===== src/rtl/hv_pair_streamer.sv =====
// hv_pair_streamer
// Producer end of the HV-memory -> cosine-similarity stream. For every element
// index it reads A[i] and B[i] from a one-cycle-latency memory and presents them
// as a two-beat pair (A tagged first, B tagged last) under valid/ready. After the
// final pair it waits for a rising edge on the consumer's done and captures the
// similarity result.
// Optional feature: define HV_STREAM_ABORT_EN to add an abort input that returns
// the block to idle from any busy state without a complete pulse.
module hv_pair_streamer #(
  parameter int HV_DATA_WIDTH = 32,
  parameter int HV_LENGTH     = 1024,
  parameter int ADDR_WIDTH    = 16
) (
  input  logic                     clk,
  input  logic                     areset,
  input  logic                     start,
  input  logic [ADDR_WIDTH-1:0]    base_a,
  input  logic [ADDR_WIDTH-1:0]    base_b,
  output logic                     mem_rd,
  output logic [ADDR_WIDTH-1:0]    mem_addr,
  input  logic [HV_DATA_WIDTH-1:0] mem_rdata,
  output logic                     valid,
  output logic                     first,
  output logic                     last,
  output logic [HV_DATA_WIDTH-1:0] data_out,
  input  logic                     ready,
  input  logic                     done,
  input  logic [HV_DATA_WIDTH-1:0] result_in,
  output logic [HV_DATA_WIDTH-1:0] result,
  output logic                     busy,
  output logic                     complete
`ifdef HV_STREAM_ABORT_EN
  ,
  input  logic                     abort
`endif
);

  localparam int IDX_W = (HV_LENGTH > 1) ? $clog2(HV_LENGTH) : 1;
  localparam logic [IDX_W-1:0] LAST_IDX = IDX_W'(HV_LENGTH - 1);

  typedef enum logic [2:0] {
    S_IDLE,
    S_FETCH_A,
    S_LOAD_A,
    S_SEND_A,
    S_FETCH_B,
    S_LOAD_B,
    S_SEND_B,
    S_DRAIN
  } state_t;

  state_t                  state;
  state_t                  state_next;
  logic [IDX_W-1:0]        idx;
  logic [ADDR_WIDTH-1:0]   base_a_q;
  logic [ADDR_WIDTH-1:0]   base_b_q;
  logic [ADDR_WIDTH-1:0]   addr_hold;
  logic                    done_q;
  logic                    abort_hit;
  logic                    xfer;
  logic                    done_rise;
  logic                    idx_last;

`ifdef HV_STREAM_ABORT_EN
  assign abort_hit = abort && (state != S_IDLE);
`else
  assign abort_hit = 1'b0;
`endif

  assign xfer      = valid && ready;
  assign done_rise = done && !done_q;
  assign idx_last  = (idx == LAST_IDX);
  assign busy      = (state != S_IDLE);
  assign mem_rd    = (state == S_FETCH_A) || (state == S_FETCH_B);

  // Read address is live during the FETCH states and otherwise holds the last one issued.
  always_comb begin
    mem_addr = addr_hold;
    case (state)
      S_FETCH_A: mem_addr = base_a_q + ADDR_WIDTH'(idx);
      S_FETCH_B: mem_addr = base_b_q + ADDR_WIDTH'(idx);
      default:   mem_addr = addr_hold;
    endcase
  end

  // State register.
  always_ff @(posedge clk or posedge areset) begin
    if (areset) begin
      state <= S_IDLE;
    end else begin
      state <= state_next;
    end
  end

  // Next-state logic: fetch/load/send for A then B, repeat per index, then drain.
  always_comb begin
    state_next = state;
    case (state)
      S_IDLE:    if (start) state_next = S_FETCH_A;
      S_FETCH_A: state_next = S_LOAD_A;
      S_LOAD_A:  state_next = S_SEND_A;
      S_SEND_A:  if (xfer) state_next = S_FETCH_B;
      S_FETCH_B: state_next = S_LOAD_B;
      S_LOAD_B:  state_next = S_SEND_B;
      S_SEND_B:  if (xfer) state_next = idx_last ? S_DRAIN : S_FETCH_A;
      S_DRAIN:   if (done_rise) state_next = S_IDLE;
      default:   state_next = S_IDLE;
    endcase
    if (abort_hit) state_next = S_IDLE;
  end

  // Datapath: base/index capture, beat registers, done edge detect and result capture.
  always_ff @(posedge clk or posedge areset) begin
    if (areset) begin
      idx       <= '0;
      base_a_q  <= '0;
      base_b_q  <= '0;
      addr_hold <= '0;
      done_q    <= 1'b0;
      valid     <= 1'b0;
      first     <= 1'b0;
      last      <= 1'b0;
      data_out  <= '0;
      result    <= '0;
      complete  <= 1'b0;
    end else begin
      done_q   <= done;
      complete <= 1'b0;
      if (abort_hit) begin
        valid <= 1'b0;
        first <= 1'b0;
        last  <= 1'b0;
      end else begin
        case (state)
          S_IDLE: begin
            if (start) begin
              base_a_q <= base_a;
              base_b_q <= base_b;
              idx      <= '0;
            end
          end
          S_FETCH_A, S_FETCH_B: begin
            addr_hold <= mem_addr;
          end
          S_LOAD_A: begin
            data_out <= mem_rdata;
            valid    <= 1'b1;
            first    <= 1'b1;
            last     <= 1'b0;
          end
          S_SEND_A: begin
            if (xfer) begin
              valid <= 1'b0;
              first <= 1'b0;
            end
          end
          S_LOAD_B: begin
            data_out <= mem_rdata;
            valid    <= 1'b1;
            first    <= 1'b0;
            last     <= 1'b1;
          end
          S_SEND_B: begin
            if (xfer) begin
              valid <= 1'b0;
              last  <= 1'b0;
              if (!idx_last) idx <= idx + IDX_W'(1);
            end
          end
          S_DRAIN: begin
            if (done_rise) begin
              result   <= result_in;
              complete <= 1'b1;
            end
          end
          default: ;
        endcase
      end
    end
  end

endmodule


===== config.mk =====
export PLATFORM = ihp-sg13g2
export DESIGN_NAME = hv_pair_streamer
export DESIGN_NICKNAME = d
export VERILOG_FILES = /design/src/rtl/hv_pair_streamer.sv
export SDC_FILE = /design/constraint.sdc
export NUM_CORES = 1
export LEC_CHECK = 0
export BUFFER_PORTS_ARGS = -buffer_cell sg13g2_buf_2
export CAP_MARGIN = 20
export CELL_PAD_IN_SITES_DETAIL_PLACEMENT = 1
export CELL_PAD_IN_SITES_GLOBAL_PLACEMENT = 2
export CORE_MARGIN = 20
export CORE_UTILIZATION = 39
export CTS_CLUSTER_SIZE = 8
export DETAILED_ROUTE_END_ITERATION = 8
export GPL_TIMING_DRIVEN = 0
export PLACE_DENSITY = 0.91
export SKIP_LAST_GASP = 1
export SLEW_MARGIN = 20
export SYNTH_ARGS = -nofsm -noshare
export SYNTH_HDL_FRONTEND = slang
export SYNTH_SLANG_ARGS = --single-unit

===== constraint.sdc =====
create_clock -name clk -period 7.2 [get_ports clk]
set_input_delay 1.44 -clock clk [delete_from_list [all_inputs] [get_ports clk]]
set_output_delay 1.44 -clock clk [all_outputs]
set_load 0.03 [all_outputs]

Word level (Yosys, flattened, before mapping)
Index checks and enable logic that the tools add are counted.

word-level totals
  register bits after elaboration = 130
  input port bits = 101

cells by class
  reductions and logical operators = 20
  mux-type cells = 17
  add/sub/neg operators = 3
  equal/unequal tests = 14

operator list
  kind                                                                   count
  16-bit by 10-bit adder with 16-bit output                              2
  16-bit case mux with 2 select lines                                    1
  10-bit 2-to-1 mux                                                      3
  3-bit case mux with 8 select lines                                     1
  10-bit case mux with 2 select lines                                    1
  3-bit 2-to-1 mux                                                       5
  3-bit equality test, second input constant                             4
  10-bit by 1-bit adder with 10-bit output, second input constant        1
  10-bit equality test, second input constant                            1
  2-bit != test, second input constant                                   5
  2-bit AND reduction                                                    5
  3-bit nonzero test                                                     3
  4-bit AND reduction                                                    2
  3-bit by 2-bit equality test with 1-bit output, second input constant  2
  1-bit case mux with 3 select lines                                     2
  2-bit OR reduction                                                     3
  2-bit nonzero test                                                     2
  3-bit by 1-bit equality test with 1-bit output, second input constant  1
  3-bit zero test                                                        1
  1-bit 2-to-1 mux                                                       3
  1-bit logical AND                                                      2
  2-bit by 1-bit != test with 1-bit output, second input constant        1
  1-bit case mux with 2 select lines                                     1
  1-bit zero test                                                        1
  1-bit logical OR                                                       1

Depth between registers and ports, before layout
Gate-level depths: netlist (run 1).

  depth in word-level cells = 4
  gate-level depth with buffers = 15

Worst setup path after synthesis (run 1)
No wires, ideal clock.

  path type = register to output
  start = register state[1]
  end = output mem_addr[15]
  cell stages (with the launch flop) = 15
  arrival = 2,057 ps
  path buffers = 4
  required time = 5,760 ps
  slack = 3,703 ps
  cells stage by stage = dfrbpq_1 buf_8 nand2b_2 buf_8 nor2_2 mux2_2 a221oi_1 a221oi_1 or3_1 buf_8 a21o_1 buf_8 nand4_1 or3_1 nand4_1

on the way
  cells in the longest elaborated chain, start to end = 2

ends and longest elaborated chain
  what                                                                                          RTL line  source
  start: declaration                                                                            52        state_t state;
  start signal: assignment                                                                      91        state <= state_next;
  3-bit equality test / 3-bit by 1-bit equality test with 1-bit output (equally long branches)  79        case (state)
  16-bit case mux with 2 select lines *                                                         79
  end: declaration                                                                              20        output logic [ADDR_WIDTH-1:0] mem_addr,

Mark *: on every way between the ends. The rest lies on a longest branch, timed or not.

Final worst setup path (run 1)
  start = register state[0]
  end = output mem_addr[15]

The elaborated chain is that of the path after synthesis.

==> summary.md, run 1 <==
| Metric | Value |
|---|---|
| Count of final hold-check violations | 0 |
| Fin crit period | around 4.5 ns |
| Pins over their fanout limit | 1 |
| Vias | between 5000 and 6000 |
| Final #Nets | 925 |
| Share of cells above drive strength 1 | 31.1% |
| Flops & latches, synth | 130 |
| Post-place setup slack | roughly 3.1 ns |
| HP Start | addr_hold[1] |
| Seq/Total Area, Yosys | 56.7% |
| Die area | between 40000 and 50000 um2 |
| Failing checks | max-fanout violations |
| Inst Count DP | roughly 770 |
| Arr. time, crit path | 3.07 ns |
| Std cell rows | 44 |
| WS Path Type | reg -> out |
| Clock sink total | 130 |
| Pins Over Slew Limit | 0 |
| I/O pins | roughly 190 |
| Overall routed net length | around 28000 um |
| Initial core utilization | about two fifths |
| # diodes | 0 |
| Worst r2r path cells | 18 |
| Area Growth Syn to Fin | 31.5% |
| Worst-Skew Late Latency | ~0.37 ns |
| Vias per cell | 6.15 |
| CTS tree | done |
| GRT overflow | 0 |
| Worst hold path class | reg -> reg |
| Startpoint types | register |
| Worst Path Max Fanout | 8 |
| Routed length per instance | 34.5 um |
| Die Span X | around 210 um |
| Final worst slack | approximately 2.7 ns |
| Core area | about 28000 um2 |
| Warnings from Yosys | 1 |
| PortBufs | 186 |
| Final setup vio count | 0 |
| Average size of a mapped cell | just over 20 um2 |
| WHS Path Cells | 2 |
| Status | finished, violations left |
| First-pass GRT wire length | around 43000 um |
| RR Startpoint | state[0] |
| Final antenna-violating net count | 0 |
| P_leak | approximately 0.88 uW |
| Initial antenna violation count | 0 |
| Layout Utilization | a little over half |
| H-tree levels | 5 |
| Fmax | roughly 0.22 GHz |
| Synth Net Count | roughly 640 |
| Critical Path RT | approximately 5.8 ns |
| Unique masters post-synth | 31 |
| DPL Wire Length | 21700 um |
| Finished Layout Cells | 824 |
| FF-to-FF End | addr_hold[15] |
| Clock skew | approximately 0.016 ns |
| Setup TNS | 0 ns |
| TritonCTS buffer count | 49 |
| Most frequent cells in the layout | buf_2 (192), dfrbpq_1 (130), mux2_1 (109) |
| Pwr dens | about 260 nW/um2 |
| Reg clk slew, reported paths | ~0.020 ns |
| Commonest non-fill, non-tap cell in the layout | buf_2 |
| WHS Endpoint | addr_hold[1] |
| Worst slew margin | between 80% and 90% |
| Iter 0 DRT Violations | 218 |
| Post-Synthesis Cell Area | 11200 um2 |
| Setup crit end kind | primary output |
| Cts hold-fix bufs | 0 |
| Worst-Margin Slew | ~0.33 ns |
| Critical Path Max Stage Delay | about 0.24 ns |
| Routability Congestion | 0.607 |
| Vias in the first global route | ~5500 |
| Largest net degree at the start of global routing | 17 |
| Fin crit share | ~63% |
| Clock buffer depth | 3 |
| Total track usage | approximately 8.6% |
| Die H | 210 um |
| Worst path cell trace | buf_4, buf_1, inv_1, buf_2, buf_1, nand2_2, buf_2, buf_1, mux2_1, o21ai_1, a221oi_1, or3_1, buf_8, a21o_1, buf_8, nand4_1, nand3_1, nand4_1, buf_2 |
| R2R Setup Slk | roughly 4.5 ns |
| DR DRC count | 0 |
| Mapped Cells | about 540 |
| 1st-pass router iterations | 4 |
| Largest vdd supply drop | approximately 1700 uV |
| Setup Fix Bufs, Post-CTS | 0 |
| Post_cts resized | 0 |
| RSZ-0062 raised after global routing | false |
| Tapcells | 0 |
| Max_cap viols | 0 |
| Worst path slowest cell | mux2_1 |
| Root buffer cell | buf_8 |
==> worst max-delay path: cells and delay by family, from the launching register on <==
family	cells	cell delay [ns]
compound gates	3	0.29
buf+inv	10	1.29
flops	1	0.17
mux	1	0.24
simple gates	5	0.72
==> power by group <==
group,total (uW),switching (uW),internal [uW]
clock network,928,269,658
logic,1350,795,560
registers,1570,122,1440
==> synth_stat cells <==
cell / count / share of area, %
dfrbpq_1: 130 / 57
mux2_1: 109 / 18
o21ai_1: 60 / 4.8
nand2_1: 47 / 3.0
buf_1: 27 / 1.7
a21oi_1: 23 / 1.9
xnor2_1: 22 / 2.8
inv_1: 17 / 0.82
nand3_1: 14 / 1.1
nor2_1: 14 / 0.90
nand4_1: 8 / 0.78
and2_1: 7 / 0.57
a221oi_1: 6 / 0.78
buf_2: 6 / 0.48
a21o_1: 5 / 0.57
buf_8: 5 / 1.0
nor3_1: 5 / 0.40
a22oi_1: 4 / 0.39
nand2_2: 4 / 0.39
nand2b_1: 4 / 0.32
or3_1: 4 / 0.45
xor2_1: 4 / 0.52
and3_1: 3 / 0.34
nor2b_1: 3 / 0.24
nor4_1: 3 / 0.29
mux2_2: 2 / 0.36
a21oi_2: 1 / 0.13
and4_1: 1 / 0.13
buf_4: 1 / 0.13
nand2b_2: 1 / 0.13
nor2_2: 1 / 0.097
==> kinds of logic (layout without fill, tap and decap cells) <==
group / after synthesis / after routing / share of synthesized area, %
compound gates: 99 / 99 / 8.56
xor+xnor: 26 / 26 / 3.36
buf+inv: 56 / 339 / 4.23
flops: 130 / 130 / 56.7
mux: 111 / 111 / 18.0
simple gates: 119 / 119 / 9.21
==> flip-flops by register name, summed over array words and instances (netlist names) <==
name and flops:
base_a_q 16, first 1, last 1, complete 1, data_out 32, base_b_q 16
addr_hold 16, result 32, done_q 1, state 3, idx 10, valid 1
==> layout make-up <==
cell class | count | area [um2]
Fill cell | 1770 | 13400
Sequential cell | 130 | 6370
Multi-Input combinational cell | 355 | 4390
Timing Repair Buffer | 232 | 2020
Clock buffer | 49 | 1500
Buffer | 39 | 383
Inverter | 17 | 92.5
Clock inverter | 2 | 10.9
==> how the worst max path moves through the flow <==
stage | start | endpoint | slack (ns) | cells past startpoint
2_1_floorplan | areset | addr_hold[0] | 3.33 | 1
3_3_place_gp | areset | base_b_q[9] | 2.48 | 2
3_5_place_dp | state[0] | mem_addr[15] | 3.12 | 19
4_1_cts | state[0] | mem_addr[15] | 2.69 | 19
5_1_grt | state[0] | mem_addr[14] | 2.50 | 19
6_report | state[0] | mem_addr[15] | 2.69 | 19
==> routing by layer <==
metal	up-vias	GRT usage [%]	share of wire (%)	wire (um)
Metal1	2572	-	-	-
Metal2	2452	22.6	57	16100
Metal3	47	12.8	42	12000
Metal4	0	0.0201	0.92	262
Metal5	-	0	0	0
==> through the flow <==
stage | area, um2 | hold WS [ns] | total power (uW)
2_1_floorplan | 11200 | 0.266 | 2440
5_1_grt | 14800 | 0.299 | 4020
6_report | 14800 | 0.288 | 3850
3_5_place_dp | 13200 | 0.281 | 2920
3_3_place_gp | 12900 | 0.275 | 2850
4_1_cts | 14800 | 0.288 | 3870
Note: power is estimated with default switching activity, not from simulation.
==> run 2, diff against run 1 <==
--- a/config.mk
+++ b/config.mk
@@ -10,11 +10,11 @@
 export CELL_PAD_IN_SITES_DETAIL_PLACEMENT = 1
 export CELL_PAD_IN_SITES_GLOBAL_PLACEMENT = 2
 export CORE_MARGIN = 20
-export CORE_UTILIZATION = 39
+export CORE_UTILIZATION = 36
 export CTS_CLUSTER_SIZE = 8
 export DETAILED_ROUTE_END_ITERATION = 8
 export GPL_TIMING_DRIVEN = 0
-export PLACE_DENSITY = 0.91
+export PLACE_DENSITY = 0.85
 export SKIP_LAST_GASP = 1
 export SLEW_MARGIN = 20
 export SYNTH_ARGS = -nofsm -noshare
==> constraint.sdc (replaced) <==
create_clock -name clk -period 4.66 [get_ports clk]
set_input_delay 0.932 -clock clk [delete_from_list [all_inputs] [get_ports clk]]
set_output_delay 0.932 -clock clk [all_outputs]
set_load 0.03 [all_outputs]
==> run 2 against run 1 <==
  * The flow still finishes with violations (max-fanout violations)
  * Clock-buffer cell count is the same
  * Global-route usage shrank 0.30 points
  * Via count increased by 0.53%
==> summary.md, run 2 (synthesis results as in run 1) <==
| Metric | Value |
|---|---|
| Cts hold-fix bufs | 0 (unchanged) |
| DR DRC count | 0 (unchanged) |
| Largest vdd supply drop | 8720 uV (+410%) |
| Initial antenna violation count | 0 (unchanged) |
| # diodes | 0 (unchanged) |
| Root buffer cell | buf_8 |
| P_leak | 1.03 uW (+18%) |
| Worst Path Max Fanout | 8 (unchanged) |
| Setup Fix Bufs, Post-CTS | 0 (unchanged) |
| PortBufs | 186 (unchanged) |
| Overall routed net length | 29100 um (+2.6%) |
| Logic pwr share | 35.2% (about the same) |
| 1st-pass router iterations | 4 (unchanged) |
| Finished Layout Cells | 824 (unchanged) |
| Vias in the first global route | 5577 (+2.0%) |
| H-tree levels | 5 (unchanged) |
| R2R Setup Slk | 2.03 ns (-2.50 ns) |
| Die Span X | 217 um (+3.3%) |
| Commonest non-fill, non-tap cell in the layout | buf_2 |
| Max_cap viols | 0 (unchanged) |
| Setup crit end kind | primary output |
| Cell-internal power | 4110 uW (+55%) |
| Fillers | 1971 (+11%) |
| Worst hold path class | reg -> reg |
| Storage element area | 6370 um2 (unchanged) |
| Critical Path Start | state[0] |
| Total track usage | 8.28% (-0.30 points) |
| Fin crit share | a little under nine tenths |
| Final antenna-violating net count | 0 (unchanged) |
| Worst r2r path cells | 18 (unchanged) |
| Flop pwr share | 40.6% (about the same) |
| GRT overflow | 0 (unchanged) |
| Critical Path RT | 3.73 ns (-2.03 ns) |
| Largest registers | data_out x32, result x32 |
| Worst-Margin Slew | 0.314 ns (-0.0109 ns) |
| Area Growth Syn to Fin | 31.5% (unchanged) |
| Clock skew | 0.00776 ns (-0.00786 ns) |
| HP Start | addr_hold[8] |
| Clock sink total | 130 (unchanged) |
| Worst-Skew Late Latency | 0.37 ns (about the same) |
| Area of the multi-input gates | 4390 um2 (unchanged) |
| FF-to-FF End | addr_hold[15] |
| Inst Count DP | 773 (+0.13%) |
| Placed inst area | 13300 um2 (about the same) |
| Die H | 217 um (+3.3%) |
| Pwr dens | 404 nW/um2 (+55%) |
| Pins Over Slew Limit | 0 (unchanged) |
| Fmax | between 0.2 and 0.3 GHz |
| Initial core utilization | 36.7% (-3.2 points) |
| Final #Nets | 925 (unchanged) |
| Startpoint types | register |
| RSZ-0062 raised after global routing | false |
| Pins over their fanout limit | 1 (unchanged) |
| Vias per cell | 6.19 (+0.53%) |
| Fin crit period | ~4.0 ns |
| Post_cts resized | 0 (unchanged) |
| CTS tree | done |
| Routed length per instance | 35.4 um (+2.6%) |
| Vias | 5098 (+0.53%) |
| Std cell rows | 46 (+4.5%) |
| Setup TNS | 0 ns (unchanged) |
| Clock network power share | 24.2% (about the same) |
| First-pass GRT wire length | 43700 um (+2.2%) |
| Post-route cell area | 14800 um2 (unchanged) |
| I/O pins | 187 (unchanged) |
| WHS Path Cells | 2 (unchanged) |
| Psw | 1850 uW (+56%) |
| Final setup vio count | 0 (unchanged) |
| Failing checks | max-fanout violations |
| Share of cells above drive strength 1 | 31.1% (unchanged) |
| WHS Endpoint | addr_hold[8] |
| Most frequent cells in the layout | buf_2 (192), dfrbpq_1 (130), mux2_1 (109) |
| Core area | 30600 um2 (+8.7%) |
| Tapcells | 0 (unchanged) |
| Routability Congestion | 0.593 (-2.3%) |
| Worst slew margin | 87.5% (+0.43 points) |
| Net Sw Frac | 31.1% (+0.24 points) |
| Arr. time, crit path | 3.04 ns (-0.03 ns) |
| Layout Utilization | 48.2% (-4.2 points) |
| TritonCTS buffer count | 49 (unchanged) |
| Status | finished, violations left |
| Clock buffer depth | 3 (unchanged) |
| Iter 0 DRT Violations | 179 (-18%) |
| Largest net degree at the start of global routing | 17 (unchanged) |
| Reg clk slew, reported paths | 0.03 ns (about the same) |
| Die area | 46900 um2 (+6.7%) |
| Count of final hold-check violations | 0 (unchanged) |
| Hold WS | 0.289 ns (+0.000658 ns) |
| WS Path Type | reg -> out |
| RR Startpoint | state[0] |
| DPL Wire Length | 22400 um (+3.1%) |
==> run 2: area by class of cell <==
type                    count  area share, %
inverters                  17          0.626
flip-flops and latches    130           43.1
multi-input cells         355           29.7
clock inverters             2         0.0737
plain buffers              39           2.59
clock buffers              49           10.2
repair buffers            232           13.7
==> run 2: metrics by stage <==
step | worst slack, ns | total power [uW]
floorplan | 1.30 | 3770
global placement | 0.423 | 4410
detailed placement | 1.09 | 4510
CTS | 0.674 | 6000
global route | 0.388 | 6250
finish | 0.686 | 5970
==> run 2: metal layers <==
| layer | share of wire, % | global-route usage, % | wire length (um) |
|---|---|---|---|
| Metal2 | 56 | 21.6 | 16400 |
| Metal3 | 43 | 12.5 | 12500 |
| Metal4 | 0.94 | 0 | 275 |
| Metal5 | 0 | 0 | 0 |
==> run 2: worst max path at each step <==
stage	endpoint	slack [ns]	cells after the start
4_1_cts	mem_addr[15]	0.67	19
3_3_place_gp	base_b_q[9]	0.42	2
3_5_place_dp	mem_addr[15]	1.09	19
2_1_floorplan	addr_hold[0]	1.30	1
6_report	mem_addr[15]	0.69	19
5_1_grt	mem_addr[15]	0.39	19
==> run 2: critical path, stage by stage (launching register included) <==
cell,delay (ns)
dfrbpq_1,0.18
buf_4,0.07
buf_1,0.14
inv_1,0.07
buf_2,0.09
buf_1,0.19
nand2_2,0.16
buf_2,0.14
buf_1,0.22
mux2_1,0.24
o21ai_1,0.09
a221oi_1,0.10
or3_1,0.15
buf_8,0.09
a21o_1,0.12
buf_8,0.09
nand4_1,0.13
nand3_1,0.10
nand4_1,0.15
buf_2,0.15
==> run 2: power by group through the flow <==
stage / Sequential (uW) / Clock, uW / Combinational, uW
2_1_floorplan: 2650 / 0 / 1130
3_3_place_gp: 2420 / 0 / 1980
3_5_place_dp: 2430 / 0 / 2080
4_1_cts: 2430 / 1450 / 2120
5_1_grt: 2470 / 1510 / 2270
6_report: 2420 / 1440 / 2100
==> run 3, diff against run 2 <==
--- a/config.mk
+++ b/config.mk
@@ -9,6 +9,7 @@
 export CAP_MARGIN = 20
 export CELL_PAD_IN_SITES_DETAIL_PLACEMENT = 1
 export CELL_PAD_IN_SITES_GLOBAL_PLACEMENT = 2
+export CORE_ASPECT_RATIO = 1.5
 export CORE_MARGIN = 20
 export CORE_UTILIZATION = 36
 export CTS_CLUSTER_SIZE = 8
==> run 3 against run 2 <==
  * The run still ends with max-fanout violations unresolved
  * Flip-flop and latch count unchanged
  * Hold slack got worse by 0.0016 ns
  * Combinational power decreased by 2%
  * Worst setup slack improved by 0.15 ns
  * Largest cell class unchanged
  * Largest power group unchanged
  * Highest routed layer unchanged
==> summary.md, run 3 (synthesis results as in run 1) <==
| Metric | Value |
|---|---|
| Final setup vio count | 0 (unchanged) |
| Fmax | 0.261 GHz (+3.9%) |
| Failing checks | max-fanout violations |
| Count of final hold-check violations | 0 (unchanged) |
| DPL Wire Length | 22900 um (+2.0%) |
| Core area | 30500 um2 (-0.49%) |
| Commonest non-fill, non-tap cell in the layout | buf_2 |
| Top delay family on crit path | buffers and inverters |
| Final antenna-violating net count | 0 (unchanged) |
| Largest registers | data_out x32, result x32 |
| Pins Over Slew Limit | 0 (unchanged) |
| P_leak | 1.02 uW (-1.3%) |
| Max_cap viols | 0 (unchanged) |
| Routability Congestion | 0.558 (-6.0%) |
| Iter 0 DRT Violations | 185 (+3.4%) |
| Die area | 47200 um2 (+0.62%) |
| Worst slew margin | 85.2% (-2.3 points) |
| Critical Path Max Stage Delay | 0.19 ns (-0.05 ns) |
| Initial antenna violation count | 0 (unchanged) |
| Vias per cell | 6.16 (-0.51%) |
| Reg clk slew, reported paths | 0.03 ns (about the same) |
| Setup Fix Bufs, Post-CTS | 0 (unchanged) |
| Clock skew | 0.00616 ns (-0.00160 ns) |
| Fin crit period | 3.83 ns (-0.148 ns) |
| GRT overflow | 0 (unchanged) |
| Worst path slowest cell | buf_1 |
| Startpoint types | register |
| Tapcells | 0 (unchanged) |
| Most frequent cells in the layout | buf_2 (192), dfrbpq_1 (130), mux2_1 (109) |
| Worst-Margin Slew | 0.372 ns (+0.0579 ns) |
| Cts hold-fix bufs | 0 (unchanged) |
| Most frequent CP cell | buf_1 |
| Status | finished, violations left |
| Area Growth Syn to Fin | 31.5% (unchanged) |
| Final worst slack | 0.834 ns (+0.148 ns) |
| Worst path bufs/invs | 10 (unchanged) |
| Largest vdd supply drop | 5520 uV (-37%) |
| Placed inst area | 13300 um2 (unchanged) |
| Hold WS | 0.287 ns (-0.00156 ns) |
| Worst Path Max Fanout | 8 (unchanged) |
| Finished Layout Cells | 824 (unchanged) |
| Final #Nets | 925 (unchanged) |
| Post-route cell area | 14800 um2 (unchanged) |
| Post_cts resized | 0 (unchanged) |
| # diodes | 0 (unchanged) |
| Fillers | 2001 (+1.5%) |
| Fin crit share | 82.1% (-3.2 points) |
| DR DRC count | 0 (unchanged) |
| Worst hold path class | reg -> reg |
| Clock sink total | 130 (unchanged) |
| Worst-Skew Late Latency | 0.36 ns (about the same) |
| Routed length per instance | 34.7 um (-2.0%) |
| 1st-pass router iterations | 4 (unchanged) |
| HP Start | addr_hold[8] |
| Critical Path Start | state[0] |
| Die Span X | 184 um (-15%) |
| Std cell rows | 56 (+22%) |
| PortBufs | 186 (unchanged) |
| Inst Count DP | 773 (unchanged) |
| First-pass GRT wire length | 42400 um (-3.0%) |
| WS Path Type | reg -> out |
| H-tree levels | 5 (unchanged) |
| RSZ-0062 raised after global routing | false |
| Initial core utilization | 36.9% (+0.18 points) |
| Total track usage | 8.19% (-0.084 points) |
| Arr. time, crit path | 2.89 ns (-0.15 ns) |
| Pins over their fanout limit | 1 (unchanged) |
| CTS tree | done |
| Vias in the first global route | 5415 (-2.9%) |
| RR Startpoint | state[0] |
| Pwr dens | 401 nW/um2 (-0.74%) |
| Setup crit end kind | primary output |
| I/O pins | 187 (unchanged) |
| Setup TNS | 0 ns (unchanged) |
| Critical Path RT | 3.73 ns (about the same) |
| Die H | 256 um (+18%) |
| Worst path cell trace | buf_4, buf_1, inv_1, buf_2, buf_1, nand2_2, buf_2, buf_1, mux2_1, buf_1, nor2_1, nor2_1, a21o_1, buf_8, nand4_1, nand3_1, nand4_1, buf_2 |
| Vias | 5072 (-0.51%) |
| Share of cells above drive strength 1 | 31.1% (unchanged) |
| TritonCTS buffer count | 49 (unchanged) |
| Clock buffer depth | 3 (unchanged) |
| Largest net degree at the start of global routing | 17 (unchanged) |
| Post-place setup slack | 1.23 ns (+0.135 ns) |
| Overall routed net length | 28600 um (-2.0%) |
| Root buffer cell | buf_8 |
## run 3: cell counts in the layout (fill, tap and decap cells not counted)
Identical to the previous run, type by type.
## run 3: report_power, final
part           internal [uW]  total [uW]  switching (uW)
registers               2230        2420             186
logic                    865        2060            1200
clock network           1020        1440             426
total                   4110        5920            1810
## run 3: worst paths after layout
kind | slack, ns | cells after the start | endpoint
setup / recovery | 0.83 | 18 | mem_addr[15]
hold / removal | 0.29 | 2 | addr_hold[8]
setup reg to reg | 2.15 | 17 | addr_hold[15]
hold reg to reg | 0.29 | 2 | addr_hold[8]
max in group asynchronous | 2.84 | 7 | result[22]
min in group asynchronous | 1.11 | 4 | valid
## run 3: final cells by class
type | instances | area (um2) | area share [%]
inverter | 17 | 92.5 | 0.626
timing repair buffer | 232 | 2020 | 13.7
multi-input combinational | 355 | 4390 | 29.7
sequential | 130 | 6370 | 43.1
buffer | 39 | 383 | 2.59
clock inverter | 2 | 10.9 | 0.0737
clock buffer | 49 | 1500 | 10.2
## run 3: stage by stage
stage / util (%) / total power (uW)
after detailed placement: 43.5 / 4510
after global routing: 48.5 / 6200
final: 48.5 / 5920
after global placement: 42.4 / 4410
after floorplan: - / 3770
after CTS: 48.5 / 5970
## run 3: layer usage
metal / vias up / wire (um) / GRT usage (%)
Metal1: 2558 / - / -
Metal3: 106 / 10900 / 10.9
Metal4: 0 / 1090 / 0.561
Metal5: - / 0 / 0
Metal2: 2408 / 16600 / 22.7
## run 3: worst min-delay path, stage by stage (launching register included)
cell,delay (ns)
dfrbpq_1,0.16
nand2_1,0.05
o21ai_1,0.04
